## src/rtl/xf100_exu_wbck.sv

```systemverilog
// xf100_exu_wbck
// Final writeback arbiter for the xf100 execution unit. It takes results from
// the single-cycle ALU and from the long pipe (loads), picks one per cycle,
// and registers the winner onto the register-file write port.
//
// The long pipe normally wins, because its results hold up later dependent
// instructions. A small starvation counter stops a busy long pipe from
// locking the ALU out. After STARVE_LIMIT consecutive denied ALU cycles, the
// ALU gets the next slot regardless. Legal STARVE_LIMIT values are 1..15,
// because the counter is 4 bits wide.

module xf100_exu_wbck #(
   parameter int XLEN         = 32,
   parameter int RFIDX_W      = 5,
   parameter int STARVE_LIMIT = 4
) (
   input  logic               clk,
   input  logic               rst_n,

   input  logic               alu_wbck_i_valid,
   output logic               alu_wbck_i_ready,
   input  logic [XLEN-1:0]    alu_wbck_i_data,
   input  logic [RFIDX_W-1:0] alu_wbck_i_rdidx,

   input  logic               lsu_wbck_i_valid,
   output logic               lsu_wbck_i_ready,
   input  logic [XLEN-1:0]    lsu_wbck_i_data,
   input  logic [RFIDX_W-1:0] lsu_wbck_i_rdidx,

   output logic               rf_wbck_o_ena,
   output logic [XLEN-1:0]    rf_wbck_o_wdat,
   output logic [RFIDX_W-1:0] rf_wbck_o_rdidx
);

   localparam logic [3:0] STARVE_MAX = 4'(STARVE_LIMIT);

   logic [3:0]         starve_cnt;
   logic [3:0]         starve_cnt_nxt;
   logic               alu_starved;
   logic               alu_grant;
   logic               lsu_grant;
   logic               wbck_hsk;
   logic [XLEN-1:0]    wbck_wdat;
   logic [RFIDX_W-1:0] wbck_rdidx;

   // Arbitration: the long pipe has priority unless the ALU has waited long enough
   always_comb begin
      alu_starved = (starve_cnt == STARVE_MAX);
      alu_grant   = alu_wbck_i_valid & (~lsu_wbck_i_valid | alu_starved);
      lsu_grant   = lsu_wbck_i_valid & ~alu_grant;
      wbck_hsk    = alu_grant | lsu_grant;
   end

   assign alu_wbck_i_ready = alu_grant;
   assign lsu_wbck_i_ready = lsu_grant;

   // Select the winning source's payload for capture
   always_comb begin
      wbck_wdat  = lsu_wbck_i_data;
      wbck_rdidx = lsu_wbck_i_rdidx;
      if (alu_grant) begin
         wbck_wdat  = alu_wbck_i_data;
         wbck_rdidx = alu_wbck_i_rdidx;
      end
   end

   // Count denied ALU cycles; restart whenever the ALU wins or stops asking
   always_comb begin
      starve_cnt_nxt = starve_cnt;
      if (~alu_wbck_i_valid || alu_grant) begin
         starve_cnt_nxt = 4'd0;
      end else if (starve_cnt != STARVE_MAX) begin
         starve_cnt_nxt = starve_cnt + 4'd1;
      end
   end

   // Starvation counter register
   always_ff @(posedge clk or negedge rst_n) begin
      if (!rst_n) begin
         starve_cnt <= 4'd0;
      end else begin
         starve_cnt <= starve_cnt_nxt;
      end
   end

   // Register-file write port: enable pulses for one cycle per accepted result, never for x0
   always_ff @(posedge clk or negedge rst_n) begin
      if (!rst_n) begin
         rf_wbck_o_ena   <= 1'b0;
         rf_wbck_o_wdat  <= '0;
         rf_wbck_o_rdidx <= '0;
      end else begin
         rf_wbck_o_ena <= wbck_hsk & (wbck_rdidx != '0);
         if (wbck_hsk) begin
            rf_wbck_o_wdat  <= wbck_wdat;
            rf_wbck_o_rdidx <= wbck_rdidx;
         end
      end
   end

endmodule

```

## config.mk

```make
export PLATFORM = ihp-sg13g2
export DESIGN_NAME = xf100_exu_wbck
export DESIGN_NICKNAME = d
export VERILOG_FILES = /design/src/rtl/xf100_exu_wbck.sv
export SDC_FILE = /design/constraint.sdc
export NUM_CORES = 1
export LEC_CHECK = 0
export ABC_CLOCK_PERIOD_IN_PS = 1200
export BUFFER_PORTS_ARGS = -buffer_cell sg13g2_buf_2
export CAP_MARGIN = 15
export CORE_UTILIZATION = 48
export CTS_CLUSTER_DIAMETER = 30
export DETAILED_ROUTE_END_ITERATION = 12
export PLACE_DENSITY = 0.81
export SYNTH_ARGS = -nofsm -noshare
export SYNTH_HDL_FRONTEND = slang
export SYNTH_SLANG_ARGS = --single-unit
```

## constraint.sdc

```tcl
create_clock -name clk -period 1.2 [get_ports clk]
set_input_delay 0 -clock clk [delete_from_list [all_inputs] [get_ports clk]]
set_output_delay 0 -clock clk [all_outputs]
set_load 0.05 [all_outputs]
```

==> impl_metrics.tcl <==
set metrics [dict create \
    max_cap_viol_count 0 \
    origin_of_the_critical_flop_to_flop_path "starve_cnt[3]" \
    finalHoldViolations 0 \
    post_synthesis_instance_total 243 \
    fmax_ghz 0.871 \
    final_layout_size_suffix_gt1_share_pct 29.9 \
    cts_buffers 9 \
    clkLatencyLatePin_ns 0.23 \
    grt_start_max_net_pins 9 \
    required_ns 1.20 \
    yosys_register_bits 42 \
    cts_sinks 42 \
    startpoint_type_of_the_worst_setup_path "flip-flop" \
    fin_crit_sh_pct 95.6 \
    maxSlewHeadroom_pct 90.3 \
    yosysSeqAreaShare_pct 49.4 \
    grt_first_pass_wirelength_um 20500 \
    timing.critical_path.max_delay_family "buffers and inverters" \
    detail_route.wirelength_um 13800 \
    worst-r2r-setup-slack_ns 0.08 \
    area.sequential_mm2 0.00206 \
    clock_input_transition_at_the_sequential_cells_of_the_worst_setup_and_hold_paths_ns 0.05 \
    worst_pin_slew_ns 0.242 \
    crit_type "flip-flop to output port" \
    core-area_mm2 0.00840 \
    worst_path_largest_cell_delay_ns 0.21 \
    ios 118 \
    power.density_cell_area_mw_per_mm2 521 \
    tritoncts "done" \
    critical_path.reg2reg.endpoint "rf_wbck_o_wdat[1]" \
    post-dp-hpwl_um 8180 \
    cp_cell_sequence "nor2_2 > and4_1 > buf_8 > buf_8 > buf_2 > a21o_1 > buf_8" \
    drc_viols 0 \
    globalRoutemetal4Util_pct 1.61 \
    wire_per_inst_um 29.7 \
    floorplan.die_area_mm2 0.0164 \
    syn_nets 321 \
    cts_max_path_buffers 2 \
    fin_area_mm2 0.00670 \
    synth_top_area_cell "sg13g2_dfrbpq_1" \
    initial_utilization_pct 49.6 \
    tap-cell-count 0 \
    hold_class "primary input to flip-flop" \
    synth_cell_type_count 24 \
    cts-htree-levels 3 \
    detailedRoute.firstPassIterationCount 4 \
    ctsRootBufferMaster "sg13g2_buf_4" \
    vias_in_the_first_global_route 2864 \
    min_delay_src "lsu_wbck_i_valid" \
    drt-vias-per-instance 6.05 \
    overflow_left_after_global_routing 0 \
    synth-warning-count 1 \
    dpl-instance-area_mm2 0.00527 \
    critPathMostFrequentCell "sg13g2_buf_8" \
    first_iter_violations 221 \
    finalMaxSlewViolations 0 \
    multiplexer_share_of_the_synthesized_area_pct 13.9 \
    drv_fanout 0 \
    simple_gate_share_of_the_synthesized_area_pct 5.62 \
    outcome "complete, no violations" \
    report.final.setup_viol 0 \
    synth_area_mm2 0.00417 \
    finalNetCount 539 \
    synth_area_leaders "sg13g2_dfrbpq_1 49%, sg13g2_mux2_1 14%, sg13g2_a22oi_1 8.3%" \
    buffer_ports.inserted 117 \
    hold_slack_ns 0.0118 \
    min_delay_worst_endpoint "rf_wbck_o_rdidx[0]" \
    die_w_um 128 \
    grt_util_all_layers_pct 11.6 \
    die_height_um 128 \
    avgSynthCellArea_um2 17.2 \
    synth_top_area_share_pct 49.4 \
    route.antenna.remaining_nets 0 \
    fin_crit_ns 1.15 \
    grt.metal3_usage_pct 16.3 \
    synth_comb_area_leader "compound AO/OA/AOI/OAI gates" \
    ir_drop_v 0.00524 \
    final_core_utilization_pct 79.7 \
    fp-row-count 24 \
    insertedDiodeCount 0 \
    whs_path_depth 3 \
    cp_max_fo 8 \
    skew_ns 0.00584 \
    critical_path.n_buffers_inverters 4 \
    place.detailed.instances 373 \
    synth_compound_gate_area_share_pct 19.0 \
    synthToLayoutAreaGrowth_pct 60.7 \
    multi_input_area_mm2 0.00164 \
    fillCellCount 288 \
    timing.critical_path.slowest_stage_cell "sg13g2_dfrbpq_1" \
    worst-r2r-cell-count 6 \
    critical_path.endpoint_type "output port" \
    vias 2815 \
    grt.busiest_layer "Metal2" \
    antenna_found_initial 0 \
    arrival_ns 1.15 \
    fin_setup_tns_ns 0 \
    power.static_leakage_uw 0.182 \
    synth-xor-area-share_pct 0.696 \
    finish.cell_count_without_fillers 465 \
    grtUsagemetal2_pct 30.4 \
    routabilityCongestion 0.566 \
]
==> flip-flops by register name, summed over array words and instances, names as in the netlist <==
| register | cells |
|---|---|
| rf_wbck_o_rdidx | 5 |
| starve_cnt | 4 |
| rf_wbck_o_ena | 1 |
| rf_wbck_o_wdat | 32 |
==> kinds of logic (layout without fill, tap and decap cells) <==
logic type                after synthesis  count (layout)
buffers and inverters                  63             285
xor gates and xnor gates                2               2
and+or+nand+nor                        27              27
AOI/OAI and AO/OA                      77              77
muxes                                  32              32
DFF                                    42              42
==> Yosys cell counts <==
cell,instances
sg13g2_dfrbpq_1,42
sg13g2_mux2_1,32
sg13g2_nand2b_1,3
sg13g2_nor2_2,1
sg13g2_nand2_1,1
sg13g2_buf_2,7
sg13g2_nor4_1,2
sg13g2_inv_1,44
sg13g2_a22oi_1,32
sg13g2_and4_1,1
sg13g2_and2_1,2
sg13g2_a21o_1,1
sg13g2_nor3_1,3
sg13g2_nand4_1,1
sg13g2_nor2_1,12
sg13g2_xnor2_1,1
sg13g2_a21oi_1,6
sg13g2_buf_8,5
sg13g2_xor2_1,1
sg13g2_o21ai_1,32
sg13g2_buf_1,6
sg13g2_inv_4,1
sg13g2_a221oi_1,6
sg13g2_nand3_1,1
==> what timing repair did <==
| action | in CTS | in global routing |
|---|---|---|
| setup endpoints to repair | 1 | 21 |
| cloned | 0 | 0 |
| setup buffers | 0 | 2 |
| hold buffers | 74 | 1 |
| gates resized for setup | 3 | 3 |
| endpoints found under the hold margin | 41 | 1 |
| pin swaps | 0 | 1 |
==> per-layer routing <==
layer	vias to the layer above	routed length, um
Metal3	180	5620
Metal2	1315	7100
Metal1	1316	-
Metal5	-	24
Metal4	4	1070
==> worst reg2reg max path: stages (launching register included) <==
cell,delay [ns]
sg13g2_dfrbpq_1,0.21
sg13g2_nor2_2,0.06
sg13g2_and4_1,0.18
sg13g2_buf_1,0.09
sg13g2_nand2b_2,0.16
sg13g2_buf_1,0.20
sg13g2_o21ai_1,0.09
==> how the worst max path moves through the flow <==
stage | slack [ns] | depth (start not counted) | start | to
finish | 0.05 | 7 | starve_cnt[3] | alu_wbck_i_ready
global route | -0.001 | 7 | starve_cnt[3] | alu_wbck_i_ready
detailed placement | 0.07 | 5 | starve_cnt[1] | rf_wbck_o_wdat[5]
CTS | 0.01 | 7 | starve_cnt[1] | alu_wbck_i_ready
global placement | 0.12 | 5 | starve_cnt[1] | rf_wbck_o_wdat[16]
floorplan | 0.21 | 7 | starve_cnt[1] | rf_wbck_o_rdidx[0]
==> layout make-up <==
| cell class | instances | share of cell area, % |
|---|---|---|
| inverters | 45 | 3.74 |
| clock buffers | 9 | 1.95 |
| repair buffers | 225 | 38.6 |
| clock inverters | 6 | 0.487 |
| flip-flops and latches | 42 | 30.8 |
| multi-input cells | 138 | 24.5 |
==> metrics by stage <==
stage	total power (uW)	worst slack, ns
after floorplan	2450	0.215
after global placement	2680	0.123
after detailed placement	2690	0.0697
after CTS	3450	0.0115
after global routing	3600	-0.00125
final	3490	0.0524
==> cell usage in the layout, fill, tap and decap left out, types with 6 or more instances in the layout <==
master and n:
sg13g2_buf_2 122, sg13g2_dlygate4sd3_1 75, sg13g2_inv_1 50, sg13g2_dfrbpq_1 40
sg13g2_mux2_1 32, sg13g2_a22oi_1 32, sg13g2_o21ai_1 32, sg13g2_buf_1 25
sg13g2_nor2_1 12, sg13g2_buf_4 9, sg13g2_a221oi_1 6, sg13g2_a21oi_1 6
==> power breakdown <==
group	internal, uW	switching [uW]
clock	291	339
sequential	1990	46.5
combinational	378	444
total	2660	830
(Power assumes the default switching activity.)
